The PDK used here is ASAP7 with modified .lib files: the timing, capacitance and power values were changed, while the .lef, .gds and wire RC files are unchanged. All results below are for the modified .lib, and differ from what the original PDK gives.

$ cat config.mk
export PLATFORM = asap7
export DESIGN_NAME = dll_rx_demux_pipe_flat
export DESIGN_NICKNAME = d
export VERILOG_FILES = /design/src/rtl/dll_pkg.sv /design/src/rtl/dll_rx_demux_pipe_if.sv /design/src/rtl/dll_skid_buf.sv /design/src/rtl/dll_rx_demux_pipe.sv /design/src/flat_wrapper.sv
export SDC_FILE = /design/constraint.sdc
export NUM_CORES = 1
export LEC_CHECK = 0
export BC_NLDM_LIB_FILES = /design/modified/asap7sc7p5t_AO_RVT_FF_nldm_211120.lib /design/modified/asap7sc7p5t_INVBUF_RVT_FF_nldm_220122.lib /design/modified/asap7sc7p5t_OA_RVT_FF_nldm_211120.lib /design/modified/asap7sc7p5t_SIMPLE_RVT_FF_nldm_211120.lib /design/modified/asap7sc7p5t_SEQ_RVT_FF_nldm_220123.lib
export BUFFER_PORTS_ARGS = -buffer_cell BUFx2_ASAP7_75t_R
export CAP_MARGIN = 25
export CORE_ASPECT_RATIO = 1.25
export CORE_MARGIN = 1
export CORE_UTILIZATION = 30
export CORNER = BC
export DETAILED_ROUTE_END_ITERATION = 10
export GPL_ROUTABILITY_DRIVEN = 0
export HOLD_SLACK_MARGIN = 15.0
export PLACE_DENSITY_LB_ADDON = 0.3
export SYNTH_ARGS = -nofsm -noshare
export SYNTH_HDL_FRONTEND = slang
export SYNTH_HIERARCHICAL = 1
export SYNTH_MINIMUM_KEEP_SIZE = 0
export SYNTH_SLANG_ARGS = --single-unit
$ cat constraint.sdc
# times in ps, capacitances in fF
create_clock -name clk -period 290 [get_ports clk]
set_input_delay 14.5 -clock clk [delete_from_list [all_inputs] [get_ports clk]]
set_output_delay 14.5 -clock clk [all_outputs]
set_load 10 [all_outputs]
$ cat src/rtl/dll_pkg.sv
// Shared constants and enumerations for the DLL receive demultiplexer.
package dll_pkg;
  localparam int TLP_OVH  = 6;
  localparam int DLLP_LEN = 6;

  typedef enum logic {PKT_DLLP = 1'b0, PKT_TLP = 1'b1} pkt_type_t;

  typedef enum logic [1:0] {ST_IDLE, ST_IN_TLP, ST_DROP} rx_dmx_st_t;
endpackage

$ cat src/rtl/dll_rx_demux_pipe_if.sv
// Beat-stream bundle for the DLL RX demux: framed input plus TLP and DLLP output streams.
interface dll_rx_demux_pipe_if #(
  parameter int DATA_W = 128,
  parameter int DLLP_W = 64,
  parameter int LEN_W  = 6
);
  logic [DATA_W-1:0] in_data;
  logic              in_vld;
  logic              in_rdy;
  logic              in_type;
  logic [LEN_W-1:0]  in_len;
  logic              in_end;

  logic [DATA_W-1:0] tlp_data;
  logic              tlp_vld;
  logic              tlp_rdy;
  logic [LEN_W-1:0]  tlp_len;
  logic              tlp_end;

  logic [DLLP_W-1:0] dllp_data;
  logic              dllp_vld;
  logic              dllp_rdy;
  logic [LEN_W-1:0]  dllp_len;

  // Environment side: produces the framed stream and consumes both output streams.
  modport master (
    output in_data, in_vld, in_type, in_len, in_end, tlp_rdy, dllp_rdy,
    input  in_rdy, tlp_data, tlp_vld, tlp_len, tlp_end, dllp_data, dllp_vld, dllp_len
  );

  modport slave (
    input  in_data, in_vld, in_type, in_len, in_end, tlp_rdy, dllp_rdy,
    output in_rdy, tlp_data, tlp_vld, tlp_len, tlp_end, dllp_data, dllp_vld, dllp_len
  );
endinterface

$ cat src/rtl/dll_skid_buf.sv
// Two-entry valid/ready skid buffer: registered output, registered push_rdy, full throughput.
module dll_skid_buf #(
  parameter int W = 8
) (
  input  logic         clk,
  input  logic         rst,
  input  logic         push,
  input  logic [W-1:0] push_data,
  output logic         push_rdy,
  output logic         pop_vld,
  output logic [W-1:0] pop_data,
  input  logic         pop_rdy
);
  logic         out_vld_p1;
  logic         skid_vld_p1;
  logic         rdy_p1;
  logic [W-1:0] out_data_p1;
  logic [W-1:0] skid_data_p1;
  logic         acc_p0;
  logic         load_out_p0;

  assign acc_p0      = push & rdy_p1;
  assign load_out_p0 = ~out_vld_p1 | pop_rdy;

  // Output register refills from the skid entry first; ready only when the skid entry is free.
  always_ff @(posedge clk) begin
    if (rst) begin
      out_vld_p1  <= 1'b0;
      skid_vld_p1 <= 1'b0;
      rdy_p1      <= 1'b0;
    end else if (load_out_p0) begin
      out_vld_p1  <= skid_vld_p1 | acc_p0;
      skid_vld_p1 <= 1'b0;
      rdy_p1      <= 1'b1;
    end else begin
      if (acc_p0) skid_vld_p1 <= 1'b1;
      rdy_p1 <= ~(skid_vld_p1 | acc_p0);
    end
  end

  always_ff @(posedge clk) begin
    if (load_out_p0) out_data_p1 <= skid_vld_p1 ? skid_data_p1 : push_data;
    if (!load_out_p0 && acc_p0) skid_data_p1 <= push_data;
  end

  assign push_rdy = rdy_p1;
  assign pop_vld  = out_vld_p1;
  assign pop_data = out_data_p1;
endmodule

$ cat src/rtl/dll_rx_demux_pipe.sv
// DLL receive demux: splits framed beats into TLP and DLLP streams, drops malformed packets, keeps stats.
module dll_rx_demux_pipe #(
  parameter int DATA_W   = 128,
  parameter int DLLP_W   = 64,
  parameter int LEN_W    = 6,
  parameter int TLP_OVH  = dll_pkg::TLP_OVH,
  parameter int DLLP_LEN = dll_pkg::DLLP_LEN,
  parameter int CNT_W    = 16
) (
  input  logic                 clk,
  input  logic                 rst,
  dll_rx_demux_pipe_if.slave   bus,
  output logic                 err_short,
  output logic                 err_interleave,
  output logic [CNT_W-1:0]     tlp_cnt,
  output logic [CNT_W-1:0]     dllp_cnt,
  output logic [CNT_W-1:0]     drop_cnt
);
  import dll_pkg::*;

  localparam int               TW         = DATA_W + LEN_W + 1;
  localparam logic [LEN_W-1:0] OVH_L      = LEN_W'(TLP_OVH);
  localparam logic [LEN_W-1:0] DLLP_LEN_L = LEN_W'(DLLP_LEN);

  function automatic logic [CNT_W-1:0] sat_inc(input logic [CNT_W-1:0] c, input logic en);
    return (en && (c != '1)) ? c + CNT_W'(1) : c;
  endfunction

  rx_dmx_st_t       st_p0;
  rx_dmx_st_t       st_nxt_p0;
  logic [LEN_W-1:0] len_p0;
  logic [LEN_W-1:0] tlp_len_sel_p0;
  logic             tlp_buf_rdy;
  logic             dllp_buf_rdy;
  logic             acc_p0;
  logic             is_tlp_p0;
  logic             is_short_p0;
  logic             tlp_push_p0;
  logic             dllp_push_p0;
  logic             len_ld_p0;
  logic             inc_tlp_p0;
  logic             inc_dllp_p0;
  logic             inc_drop_p0;
  logic             ev_short_p0;
  logic             ev_il_p0;

  logic             tlp_vld_p1;
  logic [TW-1:0]    tlp_word_p1;
  logic             dllp_vld_p1;
  logic [DLLP_W-1:0] dllp_word_p1;

  assign bus.in_rdy  = tlp_buf_rdy & dllp_buf_rdy;
  assign acc_p0      = bus.in_vld & bus.in_rdy;
  assign is_tlp_p0   = pkt_type_t'(bus.in_type) == PKT_TLP;
  assign is_short_p0 = bus.in_len <= OVH_L;

  always_comb begin
    st_nxt_p0      = st_p0;
    tlp_push_p0    = 1'b0;
    dllp_push_p0   = 1'b0;
    len_ld_p0      = 1'b0;
    tlp_len_sel_p0 = len_p0;
    inc_tlp_p0     = 1'b0;
    inc_dllp_p0    = 1'b0;
    inc_drop_p0    = 1'b0;
    ev_short_p0    = 1'b0;
    ev_il_p0       = 1'b0;
    if (acc_p0) begin
      case (st_p0)
        ST_IDLE: begin
          if (!is_tlp_p0) begin
            dllp_push_p0 = 1'b1;
            inc_dllp_p0  = 1'b1;
          end else if (is_short_p0) begin
            ev_short_p0 = 1'b1;
            if (bus.in_end) inc_drop_p0 = 1'b1;
            else            st_nxt_p0   = ST_DROP;
          end else begin
            tlp_push_p0    = 1'b1;
            len_ld_p0      = 1'b1;
            tlp_len_sel_p0 = bus.in_len - OVH_L;
            if (bus.in_end) inc_tlp_p0 = 1'b1;
            else            st_nxt_p0  = ST_IN_TLP;
          end
        end
        ST_IN_TLP: begin
          if (is_tlp_p0) begin
            tlp_push_p0 = 1'b1;
            if (bus.in_end) begin
              inc_tlp_p0 = 1'b1;
              st_nxt_p0  = ST_IDLE;
            end
          end else begin
            ev_il_p0    = 1'b1;
            inc_drop_p0 = 1'b1;
          end
        end
        ST_DROP: begin
          // DLLPs seen while discarding a short TLP vanish without being counted.
          if (is_tlp_p0 && bus.in_end) begin
            inc_drop_p0 = 1'b1;
            st_nxt_p0   = ST_IDLE;
          end
        end
        default: st_nxt_p0 = ST_IDLE;
      endcase
    end
  end

  always_ff @(posedge clk) begin
    if (rst) begin
      st_p0          <= ST_IDLE;
      err_short      <= 1'b0;
      err_interleave <= 1'b0;
      tlp_cnt        <= '0;
      dllp_cnt       <= '0;
      drop_cnt       <= '0;
    end else begin
      st_p0          <= st_nxt_p0;
      err_short      <= ev_short_p0;
      err_interleave <= ev_il_p0;
      tlp_cnt        <= sat_inc(tlp_cnt, inc_tlp_p0);
      dllp_cnt       <= sat_inc(dllp_cnt, inc_dllp_p0);
      drop_cnt       <= sat_inc(drop_cnt, inc_drop_p0);
    end
  end

  always_ff @(posedge clk) begin
    if (len_ld_p0) len_p0 <= tlp_len_sel_p0;
  end

  // Output stage: skid buffers isolate consumer ready from in_rdy.
  dll_skid_buf #(.W(TW)) u_tlp_buf (
    .clk       (clk),
    .rst       (rst),
    .push      (tlp_push_p0),
    .push_data ({tlp_len_sel_p0, bus.in_end, bus.in_data}),
    .push_rdy  (tlp_buf_rdy),
    .pop_vld   (tlp_vld_p1),
    .pop_data  (tlp_word_p1),
    .pop_rdy   (bus.tlp_rdy)
  );

  dll_skid_buf #(.W(DLLP_W)) u_dllp_buf (
    .clk       (clk),
    .rst       (rst),
    .push      (dllp_push_p0),
    .push_data (bus.in_data[DATA_W-1 -: DLLP_W]),
    .push_rdy  (dllp_buf_rdy),
    .pop_vld   (dllp_vld_p1),
    .pop_data  (dllp_word_p1),
    .pop_rdy   (bus.dllp_rdy)
  );

  // Data registers are not reset, so side-band fields are masked with valid to read zero when idle.
  assign bus.tlp_vld   = tlp_vld_p1;
  assign bus.tlp_data  = tlp_vld_p1 ? tlp_word_p1[DATA_W-1:0] : '0;
  assign bus.tlp_end   = tlp_vld_p1 & tlp_word_p1[DATA_W];
  assign bus.tlp_len   = tlp_vld_p1 ? tlp_word_p1[TW-1 -: LEN_W] : '0;
  assign bus.dllp_vld  = dllp_vld_p1;
  assign bus.dllp_data = dllp_vld_p1 ? dllp_word_p1 : '0;
  assign bus.dllp_len  = dllp_vld_p1 ? DLLP_LEN_L : '0;
endmodule

$ cat src/flat_wrapper.sv
// flat-port wrapper written by rule: the top's interface ports become plain ports
module dll_rx_demux_pipe_flat import dll_pkg::*;
#(
  parameter int DATA_W   = 128,
  parameter int DLLP_W   = 64,
  parameter int LEN_W    = 6,
  parameter int TLP_OVH  = dll_pkg::TLP_OVH,
  parameter int DLLP_LEN = dll_pkg::DLLP_LEN,
  parameter int CNT_W    = 16
)
  (clk, rst, err_short, err_interleave, tlp_cnt, dllp_cnt, drop_cnt, bus_in_data, bus_in_vld, bus_in_type, bus_in_len, bus_in_end, bus_tlp_rdy, bus_dllp_rdy, bus_in_rdy, bus_tlp_data, bus_tlp_vld, bus_tlp_len, bus_tlp_end, bus_dllp_data, bus_dllp_vld, bus_dllp_len);
  dll_rx_demux_pipe_if #(.DATA_W(DATA_W), .DLLP_W(DLLP_W), .LEN_W(LEN_W)) bus_i ();
  input  logic clk;
  input  logic rst;
  output logic err_short;
  output logic err_interleave;
  output logic [CNT_W-1:0] tlp_cnt;
  output logic [CNT_W-1:0] dllp_cnt;
  output logic [CNT_W-1:0] drop_cnt;
  input wire logic [$bits(bus_i.in_data)-1:0] bus_in_data;
  input wire logic [$bits(bus_i.in_vld)-1:0] bus_in_vld;
  input wire logic [$bits(bus_i.in_type)-1:0] bus_in_type;
  input wire logic [$bits(bus_i.in_len)-1:0] bus_in_len;
  input wire logic [$bits(bus_i.in_end)-1:0] bus_in_end;
  input wire logic [$bits(bus_i.tlp_rdy)-1:0] bus_tlp_rdy;
  input wire logic [$bits(bus_i.dllp_rdy)-1:0] bus_dllp_rdy;
  output wire logic [$bits(bus_i.in_rdy)-1:0] bus_in_rdy;
  output wire logic [$bits(bus_i.tlp_data)-1:0] bus_tlp_data;
  output wire logic [$bits(bus_i.tlp_vld)-1:0] bus_tlp_vld;
  output wire logic [$bits(bus_i.tlp_len)-1:0] bus_tlp_len;
  output wire logic [$bits(bus_i.tlp_end)-1:0] bus_tlp_end;
  output wire logic [$bits(bus_i.dllp_data)-1:0] bus_dllp_data;
  output wire logic [$bits(bus_i.dllp_vld)-1:0] bus_dllp_vld;
  output wire logic [$bits(bus_i.dllp_len)-1:0] bus_dllp_len;
  assign bus_i.in_data = bus_in_data;
  assign bus_i.in_vld = bus_in_vld;
  assign bus_i.in_type = bus_in_type;
  assign bus_i.in_len = bus_in_len;
  assign bus_i.in_end = bus_in_end;
  assign bus_i.tlp_rdy = bus_tlp_rdy;
  assign bus_i.dllp_rdy = bus_dllp_rdy;
  assign bus_in_rdy = bus_i.in_rdy;
  assign bus_tlp_data = bus_i.tlp_data;
  assign bus_tlp_vld = bus_i.tlp_vld;
  assign bus_tlp_len = bus_i.tlp_len;
  assign bus_tlp_end = bus_i.tlp_end;
  assign bus_dllp_data = bus_i.dllp_data;
  assign bus_dllp_vld = bus_i.dllp_vld;
  assign bus_dllp_len = bus_i.dllp_len;
  dll_rx_demux_pipe #(.DATA_W(DATA_W), .DLLP_W(DLLP_W), .LEN_W(LEN_W), .TLP_OVH(TLP_OVH), .DLLP_LEN(DLLP_LEN), .CNT_W(CNT_W)) u_core (.clk(clk), .rst(rst), .bus(bus_i), .err_short(err_short), .err_interleave(err_interleave), .tlp_cnt(tlp_cnt), .dllp_cnt(dllp_cnt), .drop_cnt(drop_cnt));
endmodule
$ cat asap7_excerpts/config.mk
# Excerpt of asap7/config.mk
# The design's config.mk overrides what is set with ?=.
export DONT_USE_CELLS          = *x1p*_ASAP7* *xp*_ASAP7*
export DONT_USE_CELLS          += SDF* ICG*
export PLACE_DENSITY ?= 0.60
export MIN_ROUTING_LAYER       ?= M2
export MIN_CLK_ROUTING_LAYER   ?= M4
export MAX_ROUTING_LAYER       ?= M7
$ cat asap7_excerpts/tech.lef
# Excerpt of asap7/lef/asap7_tech_1x_201209.lef
LAYER M1
  TYPE ROUTING ;
  DIRECTION VERTICAL ;
  PITCH 0.036 ;
  WIDTH 0.018 ;
END M1
LAYER M2
  TYPE ROUTING ;
  DIRECTION HORIZONTAL ;
  WIDTH 0.018 ;
  PITCH 0.045 0.036 ;
END M2
LAYER M3
  TYPE ROUTING ;
  DIRECTION VERTICAL ;
  PITCH 0.036 ;
  WIDTH 0.018 ;
END M3
LAYER M4
  TYPE ROUTING ;
  DIRECTION HORIZONTAL ;
  PITCH 0.048 ;
  WIDTH 0.024 ;
END M4
LAYER M5
  TYPE ROUTING ;
  DIRECTION VERTICAL ;
  PITCH 0.048 ;
  WIDTH 0.024 ;
END M5
LAYER M6
  TYPE ROUTING ;
  DIRECTION HORIZONTAL ;
  PITCH 0.064 ;
  WIDTH 0.032 ;
END M6
LAYER M7
  TYPE ROUTING ;
  DIRECTION VERTICAL ;
  PITCH 0.064 ;
  WIDTH 0.032 ;
  TYPE ROUTING ;
  DIRECTION VERTICAL ;
END M7
# Excerpt of asap7/lef/asap7sc7p5t_28_R_1x_220121a.lef
SITE asap7sc7p5t
  CLASS CORE ;
  SIZE 0.054 BY 0.270 ;
END asap7sc7p5t
$ cat asap7_excerpts/setRC.tcl
# Excerpt of asap7/setRC.tcl
# Resistance in kohm and capacitance in fF, per um of wire. Final timing uses extracted values instead.
set_layer_rc -layer M2 -resistance 4.62311E-02 -capacitance 1.84542E-01
set_layer_rc -layer M3 -resistance 3.63251E-02 -capacitance 1.53955E-01
set_layer_rc -layer M4 -resistance 2.03083E-02 -capacitance 1.89434E-01
set_layer_rc -layer M5 -resistance 1.93005E-02 -capacitance 1.71593E-01
set_layer_rc -layer M6 -resistance 1.18619E-02 -capacitance 1.76146E-01
set_layer_rc -layer M7 -resistance 1.25311E-02 -capacitance 1.47030E-01
set_wire_rc -signal -resistance 3.23151E-02 -capacitance 1.73323E-01
set_wire_rc -clock -resistance 5.13971E-02 -capacitance 1.44549E-01
$ cat asap7_excerpts/modified/cells.lib
/* modified .lib: these are not the original PDK's values */
/* Excerpt of the modified library that the flow read. Cells: for some kinds of gate, the type with
   the most instances after synthesis of run 1. It also covers part of the worst setup path after
   synthesis of run 1. Some of that path's arcs have their delay table, with only the index points
   near the path's slews and loads. The other tables are samples, cut to their first index points.
   Units and nominal conditions, the same in each file, are given once. Other cells, attributes and
   tables are omitted. */
/* /design/modified/asap7sc7p5t_AO_RVT_FF_nldm_211120.lib (modified) */
library (asap7sc7p5t_AO_RVT_FF_nldm_211120) {
  delay_model : table_lookup;
  capacitive_load_unit (1,ff);
  leakage_power_unit : "1pW";
  time_unit : "1ps";
  voltage_unit : "1V";
  nom_voltage : 0.77;
  lu_table_template (delay_template_7x7_x1) {
    variable_1 : input_net_transition;
    variable_2 : total_output_net_capacitance;
  }
  power_lut_template (power_template_7x7_x1) {
    variable_1 : input_transition_time;
    variable_2 : total_output_net_capacitance;
  }
  cell (AOI21x1_ASAP7_75t_R) {
    area : 0.11664;
    leakage_power () {
      value : 45.2439;
    }
    pin (Y) {
      direction : output;
      function : "(!A1 * !B) + (!A2 * !B)";
      timing () {
        related_pin : "A1";
        timing_sense : negative_unate;
        timing_type : combinational;
        cell_rise (delay_template_7x7_x1) {
          index_1 ("5, 10, 20");
          index_2 ("0.36, 0.72, 1.44");
          values ( \
            "3.2228, 3.78236, 4.84853", \
            "3.73051, 4.35257, 5.43721", \
            "4.42514, 5.14142, 6.42022" \
          );
        }
      }
      internal_power () {
        related_pin : "B";
        when : "(!A1 * !A2)";
        rise_power (power_template_7x7_x1) {
          index_1 ("5, 10");
          index_2 ("0.36, 0.72");
          values ( \
            "0.55216, 0.560289", \
            "0.542868, 0.547378" \
          );
        }
      }
    }
    pin (A1) {
      direction : input;
      capacitance : 1.10341;
    }
    pin (A2) {
      direction : input;
      capacitance : 0.969895;
    }
    pin (B) {
      direction : input;
      capacitance : 1.10504;
    }
  }
}
/* /design/modified/asap7sc7p5t_INVBUF_RVT_FF_nldm_220122.lib (modified) */
library (asap7sc7p5t_INVBUF_RVT_FF_nldm_211120) {
  lu_table_template (delay_template_7x7_x1) {
    variable_1 : input_net_transition;
    variable_2 : total_output_net_capacitance;
  }
  cell (BUFx2_ASAP7_75t_R) {
    area : 0.0729;
    leakage_power () {
      value : 57.4059;
    }
    pin (Y) {
      direction : output;
      function : "A";
      timing () {
        related_pin : "A";
        timing_sense : positive_unate;
        timing_type : combinational;
        cell_fall (delay_template_7x7_x1) {
          index_1 ("5, 10");
          index_2 ("5.76, 11.52");
          values ( \
            "13.0121, 17.6632", \
            "14.091, 18.7407" \
          );
        }
      }
    }
    pin (A) {
      direction : input;
      capacitance : 0.490486;
    }
  }
  cell (INVx1_ASAP7_75t_R) {
    area : 0.04374;
    leakage_power () {
      value : 20.8744;
    }
    pin (Y) {
      direction : output;
      function : "!A";
      timing () {
        related_pin : "A";
        timing_sense : negative_unate;
        timing_type : combinational;
        cell_rise (delay_template_7x7_x1) {
          index_1 ("10, 20");
          index_2 ("1.44, 2.88, 5.76");
          values ( \
            "6.66703, 9.56703, 15.3427", \
            "8.7815, 12.2165, 17.9952" \
          );
        }
      }
    }
    pin (A) {
      direction : input;
      capacitance : 0.533298;
    }
  }
}
/* /design/modified/asap7sc7p5t_OA_RVT_FF_nldm_211120.lib (modified) */
library (asap7sc7p5t_OA_RVT_FF_nldm_211120) {
  lu_table_template (delay_template_7x7_x1) {
    variable_1 : input_net_transition;
    variable_2 : total_output_net_capacitance;
  }
  power_lut_template (power_template_7x7_x1) {
    variable_1 : input_transition_time;
    variable_2 : total_output_net_capacitance;
  }
  cell (OA211x2_ASAP7_75t_R) {
    area : 0.11664;
    leakage_power () {
      value : 47.2441;
    }
    pin (Y) {
      direction : output;
      function : "(A1 * B * C) + (A2 * B * C)";
      timing () {
        related_pin : "A1";
        timing_sense : positive_unate;
        timing_type : combinational;
        cell_rise (delay_template_7x7_x1) {
          index_1 ("5, 10, 20");
          index_2 ("1.44, 2.88, 5.76");
          values ( \
            "13.5513, 15.5704, 18.9053", \
            "14.5451, 16.4972, 19.8482", \
            "16.4585, 18.458, 21.7963" \
          );
        }
      }
      internal_power () {
        related_pin : "C";
        when : "(!A1 * A2 * B)";
        rise_power (power_template_7x7_x1) {
          index_1 ("5, 10");
          index_2 ("1.44, 2.88");
          values ( \
            "0.256383, 0.263086", \
            "0.254006, 0.260481" \
          );
        }
      }
    }
    pin (A1) {
      direction : input;
      capacitance : 0.487049;
    }
    pin (A2) {
      direction : input;
      capacitance : 0.513377;
    }
    pin (B) {
      direction : input;
      capacitance : 0.393315;
    }
    pin (C) {
      direction : input;
      capacitance : 0.402535;
    }
  }
}
/* /design/modified/asap7sc7p5t_SIMPLE_RVT_FF_nldm_211120.lib (modified) */
library (asap7sc7p5t_SIMPLE_RVT_FF_nldm_250407) {
  lu_table_template (delay_template_7x7) {
    variable_1 : input_net_transition;
    variable_2 : total_output_net_capacitance;
  }
  cell (AND2x2_ASAP7_75t_R) {
    area : 0.08748;
    cell_leakage_power : 50.2642;
    leakage_power () {
      value : 50.2642;
    }
    pin (Y) {
      direction : output;
      function : "(A * B)";
    }
    pin (A) {
      direction : input;
      capacitance : 0.486353;
    }
    pin (B) {
      direction : input;
      capacitance : 0.496229;
    }
  }
  cell (AND3x1_ASAP7_75t_R) {
    area : 0.08748;
    pin (Y) {
      direction : output;
      function : "(A * B * C)";
      timing () {
        related_pin : "A";
        timing_sense : positive_unate;
        timing_type : combinational;
        cell_rise (delay_template_7x7) {
          index_1 ("5, 10, 20");
          index_2 ("2.88, 5.76");
          values ( \
            "17.5486, 23.6241", \
            "18.5039, 24.5888", \
            "20.4506, 26.5321" \
          );
        }
      }
    }
    pin (A) {
      direction : input;
      capacitance : 0.561857;
    }
    pin (B) {
      direction : input;
      capacitance : 0.526704;
    }
    pin (C) {
      direction : input;
      capacitance : 0.555059;
    }
  }
  cell (NAND2x1_ASAP7_75t_R) {
    area : 0.08748;
    cell_leakage_power : 48.195;
    leakage_power () {
      value : 48.195;
    }
    pin (Y) {
      direction : output;
      function : "(!A) + (!B)";
    }
    pin (A) {
      direction : input;
      capacitance : 0.884764;
    }
    pin (B) {
      direction : input;
      capacitance : 0.886051;
    }
  }
  cell (NAND3x1_ASAP7_75t_R) {
    area : 0.16038;
    pin (Y) {
      direction : output;
      function : "(!A) + (!B) + (!C)";
      timing () {
        related_pin : "C";
        timing_sense : negative_unate;
        timing_type : combinational;
        cell_fall (delay_template_7x7) {
          index_1 ("5, 10");
          index_2 ("1.44, 2.88, 5.76");
          values ( \
            "4.88076, 6.56853, 9.91701", \
            "5.39549, 7.09622, 10.4554" \
          );
        }
      }
    }
    pin (A) {
      direction : input;
      capacitance : 1.16496;
    }
    pin (B) {
      direction : input;
      capacitance : 1.13321;
    }
    pin (C) {
      direction : input;
      capacitance : 1.0934;
    }
  }
  cell (NOR2x1_ASAP7_75t_R) {
    area : 0.08748;
    cell_leakage_power : 23.8539;
    leakage_power () {
      value : 23.8539;
    }
    pin (Y) {
      direction : output;
      function : "(!A * !B)";
      timing () {
        related_pin : "A";
        timing_sense : negative_unate;
        timing_type : combinational;
        cell_rise (delay_template_7x7) {
          index_1 ("5, 10, 20");
          index_2 ("0.72, 1.44");
          values ( \
            "5.4229, 6.93272", \
            "6.39697, 7.95498", \
            "7.65188, 9.50947" \
          );
        }
      }
    }
    pin (A) {
      direction : input;
      capacitance : 0.904235;
    }
    pin (B) {
      direction : input;
      capacitance : 0.916478;
    }
  }
  cell (OR3x1_ASAP7_75t_R) {
    area : 0.08748;
    cell_leakage_power : 41.4998;
    leakage_power () {
      value : 41.4998;
    }
    pin (Y) {
      direction : output;
      function : "(A) + (B) + (C)";
    }
    pin (A) {
      direction : input;
      capacitance : 0.581789;
    }
    pin (B) {
      direction : input;
      capacitance : 0.545736;
    }
    pin (C) {
      direction : input;
      capacitance : 0.575179;
    }
  }
  cell (OR4x1_ASAP7_75t_R) {
    area : 0.10206;
    pin (Y) {
      direction : output;
      function : "(A) + (B) + (C) + (D)";
      timing () {
        related_pin : "D";
        timing_sense : positive_unate;
        timing_type : combinational;
        cell_fall (delay_template_7x7) {
          index_1 ("10, 20");
          index_2 ("0.72, 1.44, 2.88");
          values ( \
            "21.2806, 23.6099, 27.4185", \
            "22.5007, 24.8363, 28.6448" \
          );
        }
      }
    }
    pin (A) {
      direction : input;
      capacitance : 0.584668;
    }
    pin (B) {
      direction : input;
      capacitance : 0.546144;
    }
    pin (C) {
      direction : input;
      capacitance : 0.544977;
    }
    pin (D) {
      direction : input;
      capacitance : 0.561094;
    }
  }
  cell (TIELOx1_ASAP7_75t_R) {
    area : 0.04374;
    cell_leakage_power : 1.1918;
    leakage_power () {
      value : 1.1918;
    }
    pin (L) {
      direction : output;
      function : "0";
    }
  }
  cell (XNOR2x2_ASAP7_75t_R) {
    area : 0.16038;
    cell_leakage_power : 64.8333;
    leakage_power () {
      value : 64.8333;
    }
    pin (Y) {
      direction : output;
      function : "(A * B) + (!A * !B)";
      timing () {
        related_pin : "B";
        timing_sense : non_unate;
        timing_type : combinational;
        cell_rise (delay_template_7x7) {
          index_1 ("10, 20, 40");
          index_2 ("1.44, 2.88, 5.76");
          values ( \
            "11.9614, 13.2078, 15.4446", \
            "13.4103, 14.6559, 16.8943", \
            "15.3912, 16.6381, 18.8777" \
          );
        }
      }
    }
    pin (A) {
      direction : input;
      capacitance : 1.13635;
    }
    pin (B) {
      direction : input;
      capacitance : 1.06506;
    }
  }
}
/* /design/modified/asap7sc7p5t_SEQ_RVT_FF_nldm_220123.lib (modified) */
library (asap7sc7p5t_SEQ_RVT_FF_nldm_220123) {
  lu_table_template (delay_template_7x7) {
    variable_1 : input_net_transition;
    variable_2 : total_output_net_capacitance;
  }
  power_lut_template (passive_power_template_7x1) {
    variable_1 : input_transition_time;
  }
  cell (DFFHQNx1_ASAP7_75t_R) {
    area : 0.2916;
    leakage_power () {
      value : 82.8839;
    }
    pin (QN) {
      direction : output;
      function : "IQN";
      timing () {
        related_pin : "CLK";
        timing_sense : non_unate;
        timing_type : rising_edge;
        cell_fall (delay_template_7x7) {
          index_1 ("5, 10, 20");
          index_2 ("0.72, 1.44, 2.88");
          values ( \
            "22.5547, 25.0523, 29.0958", \
            "23.6222, 26.122, 30.1665", \
            "25.5227, 28.0232, 32.0634" \
          );
        }
      }
    }
    pin (CLK) {
      direction : input;
      capacitance : 0.396728;
      internal_power () {
        when : "(!D * !QN)";
        fall_power (passive_power_template_7x1) {
          index_1 ("5, 10");
          values ( \
            "0.737237, 0.731286" \
          );
        }
      }
    }
    pin (D) {
      direction : input;
      capacitance : 0.472226;
    }
    ff (IQN,IQNN) {
      clocked_on : "CLK";
      next_state : "!D";
    }
  }
}
Results with the modified .lib:
[After elaboration in Yosys (flattened, before gate mapping)]
Index checks and enable logic that the tools add are counted.
Storage, ports and cells
  bits in registers: 462
  input port bits: 141
  output and inout port bits: 258
  word-level logic and storage cells: 105
Operators by class
  add/subtract/negate cells: 4
  $lt $le $gt $ge: 1
  equality and inequality tests: 10
  multiplexer cells: 42
  bitwise logic cells: 17
  reduce and logical (&&, ||, !) cells: 14
Operator list (number)
  135-bit 2-to-1 mux: 1
  128-bit 2-to-1 mux: 1
  64-bit 2-to-1 mux: 2
  16-bit by 1-bit adder with 16-bit output (second input constant): 3
  16-bit != test (second input constant): 3
  6-bit 2-to-1 mux: 5
  1-bit 2-to-1 mux: 21
  2-bit 2-to-1 mux: 7
  2-bit != test (second input constant): 4
  1-bit NOT: 8
  6-bit by 3-bit less-or-equal comparator with 1-bit output (second input constant): 1
  1-bit logical AND: 6
  2-bit one-hot mux with 3 select lines: 1
  6-bit AND reduction: 1
  6-bit by 3-bit subtractor with 6-bit output (second input constant): 1
  1-bit AND: 5
  1-bit bitwise OR: 4
  1-bit one-hot mux with 2 select lines: 2
  2-bit OR reduction: 2
  4-bit OR reduction: 1
  3-bit 2-to-1 mux: 1
  1-bit one-hot mux with 3 select lines: 1
  3-bit OR reduction: 1
  2-bit by 1-bit == test with 1-bit output (second input constant): 1
  4 further kinds: 5

[Depth between registers and ports, before layout]
Gate-level depths: netlist of run 1.
  depth in word-level cells: 9
  mapped depth: 12
  depth with buffers taken out: 9

[Cells and area by module]
The synthesis of run 1 kept the hierarchy.
By module, submodules not included
  dll_skid_buf (u_core.u_tlp_buf): times used 1, cells an instance 1347, area an instance 170.324 um^2, sequential area each 79.607 um^2
  dll_skid_buf (u_core.u_dllp_buf): times used 1, cells an instance 646, area an instance 82.756 um^2, sequential area each 38.200 um^2
  dll_rx_demux_pipe: times used 1, cells an instance 575, area an instance 62.709 um^2, sequential area each 16.913 um^2

[Worst setup path before layout of run 1]
OpenSTA, ideal clock, no wires.
  path type: flip-flop to flip-flop
  start: register u_core.u_tlp_buf.rdy_p1 (netlist: u_core/u_tlp_buf/push_rdy)
  end: register u_core.tlp_cnt[9]
  library setup time: 10.4 ps
  arrival: 176.3 ps
  data required time: 279.6 ps
  slack: 103.3 ps
  cell stages (with the launch flop): 11
  buffers on the path: 3
  clock period less this slack: 186.7 ps
  cell sequence: DFFHQNx1 INVx1 BUFx3 BUFx2 AND3x1 AND4x1 NAND3x1 BUFx2 OR4x1 XNOR2x2 AND2x2
On the way
  cells in the longest elaborated chain, start to end: 4
RTL lines
  start: declaration: line dll_skid_buf.sv:16  | logic rdy_p1;
  start signal: assignment: line dll_skid_buf.sv:37  | rdy_p1 <= ~(skid_vld_p1 | acc_p0);
  1-bit AND: line dll_rx_demux_pipe.sv:52  | assign bus.in_rdy = tlp_buf_rdy & dllp_buf_rdy;
  1-bit AND: line dll_rx_demux_pipe.sv:53  | assign acc_p0 = bus.in_vld & bus.in_rdy;
  1-bit 2-to-1 mux: line dll_rx_demux_pipe.sv:68  | if (acc_p0) begin
  1-bit logical AND: line dll_rx_demux_pipe.sv:26  | return (en && (c != '1)) ? c + CNT_W'(1) : c;
  end signal: assignment: line dll_rx_demux_pipe.sv:122  | tlp_cnt <= sat_inc(tlp_cnt, inc_tlp_p0);
  end: declaration: line dll_rx_demux_pipe.sv:15  | output logic [CNT_W-1:0] tlp_cnt,
Every way passes these cells.
A chain may end at the register's enable or synchronous reset.

[Worst setup path after layout of run 1]
  start: register u_core.st_p0[0]
  end: register u_core.u_tlp_buf.skid_data_p1[0]
On the way
  cells in the longest elaborated chain, start to end: 5
  elaborated cells between the ends (all ways): 6
  those cells by class: eq/ne: 1; mux: 2; bitwise: 1; reduce/logical: 2
RTL lines
  start: declaration: line dll_rx_demux_pipe.sv:29  | rx_dmx_st_t st_p0;
  start signal: assignment: line dll_rx_demux_pipe.sv:119  | st_p0 <= st_nxt_p0;
  2-bit by 1-bit == test with 1-bit output / 2-bit zero test (equally long branches): line dll_rx_demux_pipe.sv:69  | case (st_p0)
  1-bit one-hot mux with 2 select lines *: line dll_rx_demux_pipe.sv:69
  1-bit 2-to-1 mux *: line dll_rx_demux_pipe.sv:68
  net u_core.tlp_push_p0: line dll_rx_demux_pipe.sv:38  | logic tlp_push_p0;
  1-bit AND *: line dll_skid_buf.sv:22  | assign acc_p0 = push & rdy_p1;
  1-bit logical AND *: line dll_skid_buf.sv:43  | if (!load_out_p0 && acc_p0) skid_data_p1 <= push_data;
  end signal: assignment: line dll_skid_buf.sv:43
  end: declaration: line dll_skid_buf.sv:18  | logic [W-1:0] skid_data_p1;
Mark *: on every way through the listed nets, which the timed path passes. The rest lies on a longest branch.

[Cells and area after synthesis of run 1, for the excerpt's cell types]
Cells by type
  INVx1: number 463, area 20.252 um^2
  DFFHQNx1: number 462, area 134.719 um^2
  NAND2x1: number 217, area 18.983 um^2
  AND2x2: number 216, area 18.896 um^2
  AOI21x1: number 213, area 24.844 um^2
  OA211x2: number 203, area 23.678 um^2
  BUFx2: number 195, area 14.216 um^2
  AND3x1: number 27, area 2.362 um^2
  OR3x1: number 24, area 2.100 um^2
  NOR2x1: number 16, area 1.400 um^2
  XNOR2x2: number 15, area 2.406 um^2
  OR4x1: number 15, area 1.531 um^2
  NAND3x1: number 2, area 0.321 um^2
  TIELOx1: number 1, area 0.044 um^2
  types not in the excerpt (21): number 499, area 50.039 um^2
  all cells: number 2568, area 315.788 um^2

[Slew, load and delay along the worst setup path after synthesis of run 1]
OpenSTA, ideal clock, no wires.
Launch
  path type: flip-flop to flip-flop
  clock arrival at the launching flip-flop: 0.0 ps
Arc by arc
  DFFHQNx1: timing arc CLK to QN, edge in and out rise to fall, input slew 0.0 ps, output load 1.67 fF, cell delay 24.6 ps
  INVx1: timing arc A to Y, edge in and out fall to rise, input slew 13.0 ps, output load 5.00 fF, cell delay 14.6 ps
  BUFx3: timing arc A to Y, edge in and out rise to rise, input slew 24.2 ps, output load 5.35 fF, cell delay 13.9 ps
  BUFx2: timing arc A to Y, edge in and out rise to rise, input slew 9.5 ps, output load 7.29 fF, cell delay 15.2 ps
  AND3x1: timing arc A to Y, edge in and out rise to rise, input slew 16.4 ps, output load 3.62 fF, cell delay 21.3 ps
  AND4x1: timing arc D to Y, edge in and out rise to rise, input slew 19.5 ps, output load 1.09 fF, cell delay 18.7 ps
  NAND3x1: timing arc C to Y, edge in and out rise to fall, input slew 9.7 ps, output load 1.63 fF, cell delay 5.6 ps
  BUFx2: timing arc A to Y, edge in and out fall to fall, input slew 7.5 ps, output load 6.71 fF, cell delay 14.3 ps
  OR4x1: timing arc D to Y, edge in and out fall to fall, input slew 13.1 ps, output load 2.45 fF, cell delay 26.7 ps
  XNOR2x2: timing arc B to Y, edge in and out fall to rise, input slew 15.1 ps, output load 0.50 fF, cell delay 11.9 ps
  AND2x2: timing arc B to Y, edge in and out rise to rise, input slew 3.8 ps, output load 0.47 fF, cell delay 9.5 ps
At the end point
  arrival: 176.3 ps
  data required time: 279.6 ps
  slack: 103.3 ps

Results with the modified .lib:
==> metrics.txt, run 1 <==
# TYPE chip_impl_metric gauge
chip_impl_metric{name="initial_core_util",unit="%"} 30.2
chip_impl_info{name="most-common-layout-cells",value="BUFx2, INVx1, DFFHQNx1, NAND2x1, AND2x2"} 1
chip_impl_metric{name="num-nets-final",unit=""} 4013
chip_impl_metric{name="fp.dieW",unit="um"} 31.0
chip_impl_metric{name="ctsLongestPathBuffers",unit=""} 3
chip_impl_metric{name="fin_crit",unit="ps"} 225
chip_impl_metric{name="grt_pass1_vias",unit=""} 23900
chip_impl_metric{name="finalHoldWorstSlack",unit="ps"} 14.9
chip_impl_metric{name="timing_worst_slew_pin_value",unit="ps"} 246
chip_impl_metric{name="floorplan.rows",unit=""} 134
chip_impl_metric{name="area_delta_synth_final",unit="%"} 36.3
chip_impl_metric{name="final_critical_path_setup_slack",unit="ps"} 65.0
chip_impl_metric{name="final_util",unit="%"} 41.1
chip_impl_metric{name="dp.final_hpwl",unit="mm"} 5.42
chip_impl_metric{name="cts_made_buffers",unit=""} 26
chip_impl_metric{name="cp_max_fo",unit=""} 31
chip_impl_metric{name="port_buf_inserts",unit=""} 394
chip_impl_metric{name="antenna_violation_net_count_after_detailed_routing",unit=""} 0
chip_impl_metric{name="boundaryPins",unit=""} 399
chip_impl_metric{name="max_slew_violation_count",unit=""} 0
chip_impl_info{name="status",value="finished, final reports clean"} 1
chip_impl_info{name="cts_root_buffer",value="BUFx8"} 1
chip_impl_metric{name="global_route.overflow_total",unit=""} 0
chip_impl_metric{name="timing.max_slew.rel_slack",unit="%"} 23.2
chip_impl_metric{name="detail_route.wl_per_cell",unit="um"} 2.07
chip_impl_metric{name="leakage",unit="nW"} 162
chip_impl_metric{name="cts_setup_buffers",unit=""} 0
chip_impl_metric{name="netlist-cell-type-count",unit=""} 35
chip_impl_metric{name="stdcell_count",unit=""} 4227
chip_impl_metric{name="detailedPlace.worstSlack",unit="ps"} 79.4
chip_impl_metric{name="grt_use_total",unit="%"} 8.32
chip_impl_metric{name="cp_slowest_stage_delay",unit="ps"} 47
chip_impl_metric{name="fin_worst_skew",unit="ps"} 9.23
chip_impl_metric{name="route.final.wire_length",unit="mm"} 8.76
chip_impl_metric{name="clk_sink_count",unit=""} 462
chip_impl_metric{name="final.period_utilization",unit="%"} 77.6
chip_impl_metric{name="setup_violations",unit=""} 0
chip_impl_metric{name="postSynthRegisterBits",unit=""} 462
chip_impl_metric{name="ys_warns",unit=""} 35
chip_impl_metric{name="worstPathRequired",unit="ps"} 331
chip_impl_metric{name="insertion_delay",unit="ps"} 52
chip_impl_info{name="crit_path_cell_trace",value="INVx1 -> OR3x1 -> AND4x2 -> INVx1 -> OR3x2 -> BUFx6f -> AO21x1 -> BUFx2"} 1
chip_impl_metric{name="placed_standard_cell_area",unit="um2"} 343
chip_impl_metric{name="die-area",unit="mm2"} 0.00119
chip_impl_metric{name="maximum_number_of_pins_on_one_net_before_global_route_repair",unit=""} 138
chip_impl_metric{name="ir_drop_worst_case_vdd",unit="uV"} 6210
chip_impl_info{name="cpMaxStageDelayCell",value="OR3x2"} 1
chip_impl_metric{name="overall_via_count_from_detail_route",unit=""} 26800
chip_impl_info{name="timing_worst_setup_path_type",value="flop to flop"} 1
chip_impl_metric{name="route.detailed.drc",unit=""} 0
chip_impl_metric{name="postLayoutCellArea",unit="um2"} 431
chip_impl_metric{name="worstPathArrival",unit="ps"} 266
chip_impl_metric{name="numPlacedInstances",unit=""} 3137
chip_impl_info{name="rsz0062_at_grt",value="no"} 1
chip_impl_metric{name="initialDrtViolationCount",unit=""} 562
chip_impl_info{name="nature_of_the_critical_path_endpoint",value="flop"} 1
chip_impl_metric{name="ys_seq_area_share",unit="%"} 42.7
chip_impl_metric{name="drive_gt1_share",unit="%"} 52.9
chip_impl_metric{name="clock_tree.htree_level_count",unit=""} 1
chip_impl_metric{name="grt_pass1_wl",unit="mm"} 12.9
chip_impl_metric{name="drt_pre_antenna_iters",unit=""} 4
chip_impl_info{name="cts_tree",value="done"} 1
chip_impl_metric{name="cap_violations",unit=""} 0
chip_impl_metric{name="post-layout-total-power",unit="mW"} 5.61
chip_impl_metric{name="synth_cells",unit=""} 2568
chip_impl_metric{name="cellPowerDensity",unit="mW/mm2"} 13000
chip_impl_metric{name="post_synth.cell_area_avg",unit="um2"} 0.123
chip_impl_info{name="critical_path.startpoint_type",value="flop"} 1
chip_impl_metric{name="hold_violations",unit=""} 0
chip_impl_metric{name="setup_tns",unit="ps"} 0
chip_impl_metric{name="core",unit="mm2"} 0.00105
chip_impl_metric{name="die_h",unit="um"} 38.3
chip_impl_metric{name="worst_setup_hold_path_clk_slew",unit="ps"} 9
chip_impl_info{name="commonest_non_fill_non_tap_cell_in_the_layout",value="BUFx2"} 1
chip_impl_info{name="timing.critical_path.mode_cell",value="INVx1"} 1
chip_impl_metric{name="mappedNetlistArea",unit="um2"} 316
chip_impl_metric{name="drt-vias-per-instance",unit=""} 6.35
chip_impl_metric{name="antennaDiodeCount",unit=""} 0
chip_impl_info{name="hold_path_class",value="primary input to flop"} 1
chip_impl_metric{name="achievable-frequency",unit="MHz"} 4440
[cells in the mapped netlist (all sizes together)]
master	count	area, um2
DFFHQN	462	135
OR5	7	0.816
BUF	214	16.6
OA211	203	23.7
INV	464	20.3
XNOR2	17	2.76
AND5	2	0.233
AO211	1	0.233
OR2	17	1.57
AOI21	213	24.8
OAI21	7	0.816
AND3	28	2.46
NAND2	217	19.0
OR4	16	1.65
AOI211	2	0.350
NAND3	2	0.321
NOR2	16	1.40
NOR3	6	0.962
AND2	218	19.2
OR3	25	2.20
OA21	12	1.22
AOI221	1	0.204
AO21	210	19.1
AND4	207	21.1
TIELO	1	0.0437
[where the power goes]
part           internal (mW)  total [mW]  switching, mW
registers               2.51        2.57         0.0604
logic                  0.540       0.825          0.285
clock network           1.46        2.22          0.754
total                   4.52        5.61           1.10
[worst max-delay path, delay by kind of cell (launching register included)]
family | cells | cell delay (ps)
compound gates | 1 | 10
flops | 1 | 36
buf+inv | 4 | 52
simple gates | 3 | 96
[final cells by class]
class | instances | area (um2)
clock buffer | 39 | 10.3
clock inverter | 8 | 0.919
fill | 5128 | 617
inverter | 464 | 20.3
multi-input combinational | 1427 | 144
sequential | 462 | 135
tap | 336 | 9.80
tie | 4 | 0.175
timing repair buffer | 1487 | 110
[final timing paths]
| path | start | to | slack [ps] | depth (start not counted) |
|---|---|---|---|---|
| worst max-delay path | u_core/st_p0[0] | u_core/u_tlp_buf/skid_data_p1[0] | 65 | 8 |
| worst min-delay path | bus_tlp_rdy | u_core/u_tlp_buf/pop_data[133] | 15 | 5 |
| worst max register to register | u_core/st_p0[0] | u_core/u_tlp_buf/skid_data_p1[0] | 65 | 8 |
| worst min register to register | u_core/u_tlp_buf/pop_data[34] | u_core/u_tlp_buf/pop_data[34] | 22 | 1 |
[metal layers]
metal  wire (um)  vias to the layer above  part of all wire, %  global-route usage (%)
M1             -                    11000                    -                       -
M2          3490                    14300                   40                    19.1
M3          4490                     1209                   51                    17.5
M4           555                      251                  6.3                    1.55
M5           234                        0                  2.7                    2.21
M6             0                        0                    0                       0
M7             0                        -                    0                       0
[kinds of logic (layout without fill, tap and decap cells)]
logic type | count (synthesis) | count (layout) | share of synthesized area (%)
and+or+nand+nor | 761 | 761 | 22.5
buffers and inverters | 678 | 1998 | 11.7
AOI/OAI and AO/OA | 649 | 649 | 22.3
DFF | 462 | 462 | 42.7
xor gates and xnor gates | 17 | 17 | 0.873
other | 1 | 4 | 0.0139
[sequential cells by signal, summed over array words and instances, names as in the netlist, 2 cells and up]
name                            flops
u_core/u_tlp_buf/skid_data_p1     135
u_core/len_p0                       6
u_core/u_dllp_buf/skid_data_p1     64
u_core/u_dllp_buf/pop_data         64
u_core/u_tlp_buf/pop_data         135
u_core/drop_cnt                    16
u_core/dllp_cnt                    16
u_core/tlp_cnt                     16
u_core/st_p0                        2
[what timing repair did]
| item | in CTS | in global routing |
|---|---|---|
| gates resized for setup | 0 | 0 |
| endpoints found under the hold margin | 440 | 218 |
| setup endpoints to repair | 0 | 0 |
| hold buffers | 638 | 405 |
No activity file was read; power rests on OpenSTA's default activity.
==> run 2, diff against run 1 <==
Clock period 290 ps to 210 ps, I/O delays scaled along.
Results with the modified .lib:
==> run 2 against run 1 <==
- utilization up 0.63 points
- register-to-register slack worse by 62 ps
- wire length rose by 2.1%
- critical endpoint is now u_core/u_tlp_buf/skid_data_p1[66]
- largest power group unchanged
==> metrics.txt, run 2 (synthesized netlist as in run 1, its figures left out) <==
# TYPE chip_impl_metric gauge
chip_impl_metric{name="hold_violations",unit=""} 0
chip_impl_metric{name="finalHoldWorstSlack",unit="ps"} 16.4
chip_impl_metric{name="overall_via_count_from_detail_route",unit=""} 27300
chip_impl_metric{name="insertion_delay",unit="ps"} 51
chip_impl_metric{name="achievable-frequency",unit="MHz"} 4830
chip_impl_metric{name="cts_made_buffers",unit=""} 26
chip_impl_metric{name="drt-vias-per-instance",unit=""} 6.38
chip_impl_info{name="r2r_end",value="u_core/u_tlp_buf/skid_data_p1[66]"} 1
chip_impl_metric{name="maximum_number_of_pins_on_one_net_before_global_route_repair",unit=""} 113
chip_impl_metric{name="area_delta_synth_final",unit="%"} 38.4
chip_impl_metric{name="final.period_utilization",unit="%"} 98.5
chip_impl_metric{name="worst_hold_path.num_cells",unit=""} 5
chip_impl_metric{name="grt_pass1_vias",unit=""} 23900
chip_impl_metric{name="initial_core_util",unit="%"} 30.2
chip_impl_metric{name="setup_tns",unit="ps"} 0
chip_impl_metric{name="regToRegSetupSlack",unit="ps"} 3
chip_impl_metric{name="die_h",unit="um"} 38.3
chip_impl_metric{name="detail_route.wl_per_cell",unit="um"} 2.09
chip_impl_info{name="timing.critical_path.mode_cell",value="BUFx2"} 1
chip_impl_metric{name="max_slew_violation_count",unit=""} 0
chip_impl_metric{name="detailedPlace.worstSlack",unit="ps"} 32.6
chip_impl_metric{name="antenna_violation_net_count_after_detailed_routing",unit=""} 0
chip_impl_metric{name="cp_slowest_stage_delay",unit="ps"} 37
chip_impl_metric{name="leakage",unit="nW"} 167
chip_impl_metric{name="stdcell_count",unit=""} 4271
chip_impl_metric{name="numPlacedInstances",unit=""} 3153
chip_impl_metric{name="drt_pre_antenna_iters",unit=""} 5
chip_impl_metric{name="fin_crit",unit="ps"} 207
chip_impl_metric{name="fp.dieW",unit="um"} 31.0
chip_impl_metric{name="ctsLongestPathBuffers",unit=""} 3
chip_impl_metric{name="boundaryPins",unit=""} 399
chip_impl_info{name="critical_path.reg2reg.startpoint",value="u_core/u_tlp_buf/push_rdy"} 1
chip_impl_metric{name="cellPowerDensity",unit="mW/mm2"} 17600
chip_impl_metric{name="final_util",unit="%"} 41.7
chip_impl_info{name="worstHoldStart",value="bus_tlp_rdy"} 1
chip_impl_metric{name="clk_sink_count",unit=""} 462
chip_impl_metric{name="global_route.overflow_total",unit=""} 0
chip_impl_metric{name="timing.max_slew.rel_slack",unit="%"} 13.6
chip_impl_metric{name="critical_path.n_buffers_inverters",unit=""} 4
chip_impl_metric{name="worstPathArrival",unit="ps"} 245
chip_impl_metric{name="grt_use_total",unit="%"} 8.34
chip_impl_metric{name="die-area",unit="mm2"} 0.00119
chip_impl_info{name="nature_of_the_critical_path_endpoint",value="flop"} 1
chip_impl_metric{name="num-nets-final",unit=""} 4060
chip_impl_metric{name="post-layout-total-power",unit="mW"} 7.67
chip_impl_info{name="critical_path.startpoint_type",value="flop"} 1
chip_impl_metric{name="worst_setup_hold_path_clk_slew",unit="ps"} 10
chip_impl_metric{name="cap_violations",unit=""} 0
chip_impl_info{name="hold_path_class",value="primary input to flop"} 1
chip_impl_info{name="startpoint",value="u_core/u_tlp_buf/push_rdy"} 1
chip_impl_metric{name="final_critical_path_setup_slack",unit="ps"} 3.15
chip_impl_metric{name="route.final.wire_length",unit="mm"} 8.94
chip_impl_metric{name="reg2reg_depth",unit=""} 6
chip_impl_metric{name="core",unit="mm2"} 0.00105
chip_impl_metric{name="postLayoutCellArea",unit="um2"} 437
chip_impl_metric{name="setup_violations",unit=""} 0
chip_impl_metric{name="port_buf_inserts",unit=""} 394
chip_impl_info{name="crit_path_cell_trace",value="INVx2 -> BUFx6f -> AND4x1 -> BUFx2 -> AO21x1 -> BUFx2"} 1
chip_impl_info{name="cts_root_buffer",value="BUFx8"} 1
chip_impl_metric{name="initialDrtViolationCount",unit=""} 578
chip_impl_metric{name="route.detailed.drc",unit=""} 0
chip_impl_metric{name="ir_drop_worst_case_vdd",unit="uV"} 8120
chip_impl_metric{name="fin_worst_skew",unit="ps"} 7.99
chip_impl_metric{name="floorplan.rows",unit=""} 134
chip_impl_metric{name="antennaDiodeCount",unit=""} 0
chip_impl_metric{name="clock_tree.htree_level_count",unit=""} 1
chip_impl_info{name="commonest_non_fill_non_tap_cell_in_the_layout",value="BUFx2"} 1
chip_impl_metric{name="timing_worst_slew_pin_value",unit="ps"} 276
chip_impl_info{name="status",value="finished, final reports clean"} 1
chip_impl_info{name="cpMaxStageDelayCell",value="AND4x1"} 1
chip_impl_metric{name="drive_gt1_share",unit="%"} 53.5
chip_impl_info{name="critical_path.top_delay_family",value="simple AND/OR/NAND/NOR gates"} 1
chip_impl_info{name="rsz0062_at_grt",value="no"} 1
chip_impl_metric{name="dp.final_hpwl",unit="mm"} 5.48
chip_impl_info{name="worst_hold_path.endpoint",value="u_core/u_tlp_buf/pop_data[41]"} 1
chip_impl_metric{name="worstPathRequired",unit="ps"} 248
chip_impl_metric{name="placed_standard_cell_area",unit="um2"} 345
chip_impl_info{name="cts_tree",value="done"} 1
chip_impl_metric{name="grt_pass1_wl",unit="mm"} 12.9
chip_impl_info{name="most-common-layout-cells",value="BUFx2, INVx1, DFFHQNx1, NAND2x1, AOI21x1"} 1
chip_impl_info{name="timing_worst_setup_path_type",value="flop to flop"} 1
chip_impl_metric{name="cp_max_fo",unit=""} 92
[run 2: changes by cell type in the layout (fill, tap and decap cells not counted), moves of 2 or more]
cell,previous run,this run
INVx3,4,2
AND2x4,2,39
AND2x2,216,179
BUFx12,5,3
BUFx3,35,67
BUFx6f,15,22
BUFx2,1440,1446
[run 2: how the worst max path moves through the flow]
stage / endpoint / depth (start not counted)
2_1_floorplan: u_core/tlp_cnt[9] / 10
3_3_place_gp: bus_tlp_data[25] / 4
3_5_place_dp: bus_tlp_data[25] / 4
4_1_cts: bus_tlp_len[4] / 5
5_1_grt: u_core/u_tlp_buf/skid_data_p1[84] / 9
6_report: u_core/u_tlp_buf/skid_data_p1[66] / 6
[run 2: timing repair]
item | 4_1_cts | 5_1_grt
hold buffers | 642 | 427
resized for setup | 72 | 0
hold endpoints to repair | 455 | 298
setup buffers | 3 | 0
setup endpoints to repair | 66 | 0
[run 2: routing by layer]
layer / vias up / track usage, % / wire, um
M7: - / 0 / 0
M5: 0 / 2.09 / 287
M3: 1321 / 17.6 / 4540
M2: 14500 / 18.9 / 3470
M4: 285 / 1.89 / 645
M6: 0 / 0 / 0
M1: 11100 / - / -
[run 2: area by class of cell]
class                           instances  area [um2]
Clock buffer                           40        10.1
Sequential cell                       462         135
Tap cell                              336        9.80
Tie cell                                4       0.175
Inverter                              464        20.4
Multi-Input combinational cell       1427         146
Fill cell                            5077         610
Clock inverter                          4       0.554
Timing Repair Buffer                 1533         115
Timing Repair inverter                  1      0.0583
[run 2: worst reg2reg max path: cells and delay by family (launching register included)]
family | cells | stage delay, ps
and+or+nand+nor | 1 | 126
buffers and inverters | 4 | 37
DFF | 1 | 29
AOI/OAI and AO/OA | 1 | 5
[run 2: power by group]
part / leakage (nW) / switching, mW / internal, mW
combinational: 120 / 0.404 / 0.759
clock: 6.66 / 1.01 / 1.94
sequential: 40.4 / 0.0828 / 3.48
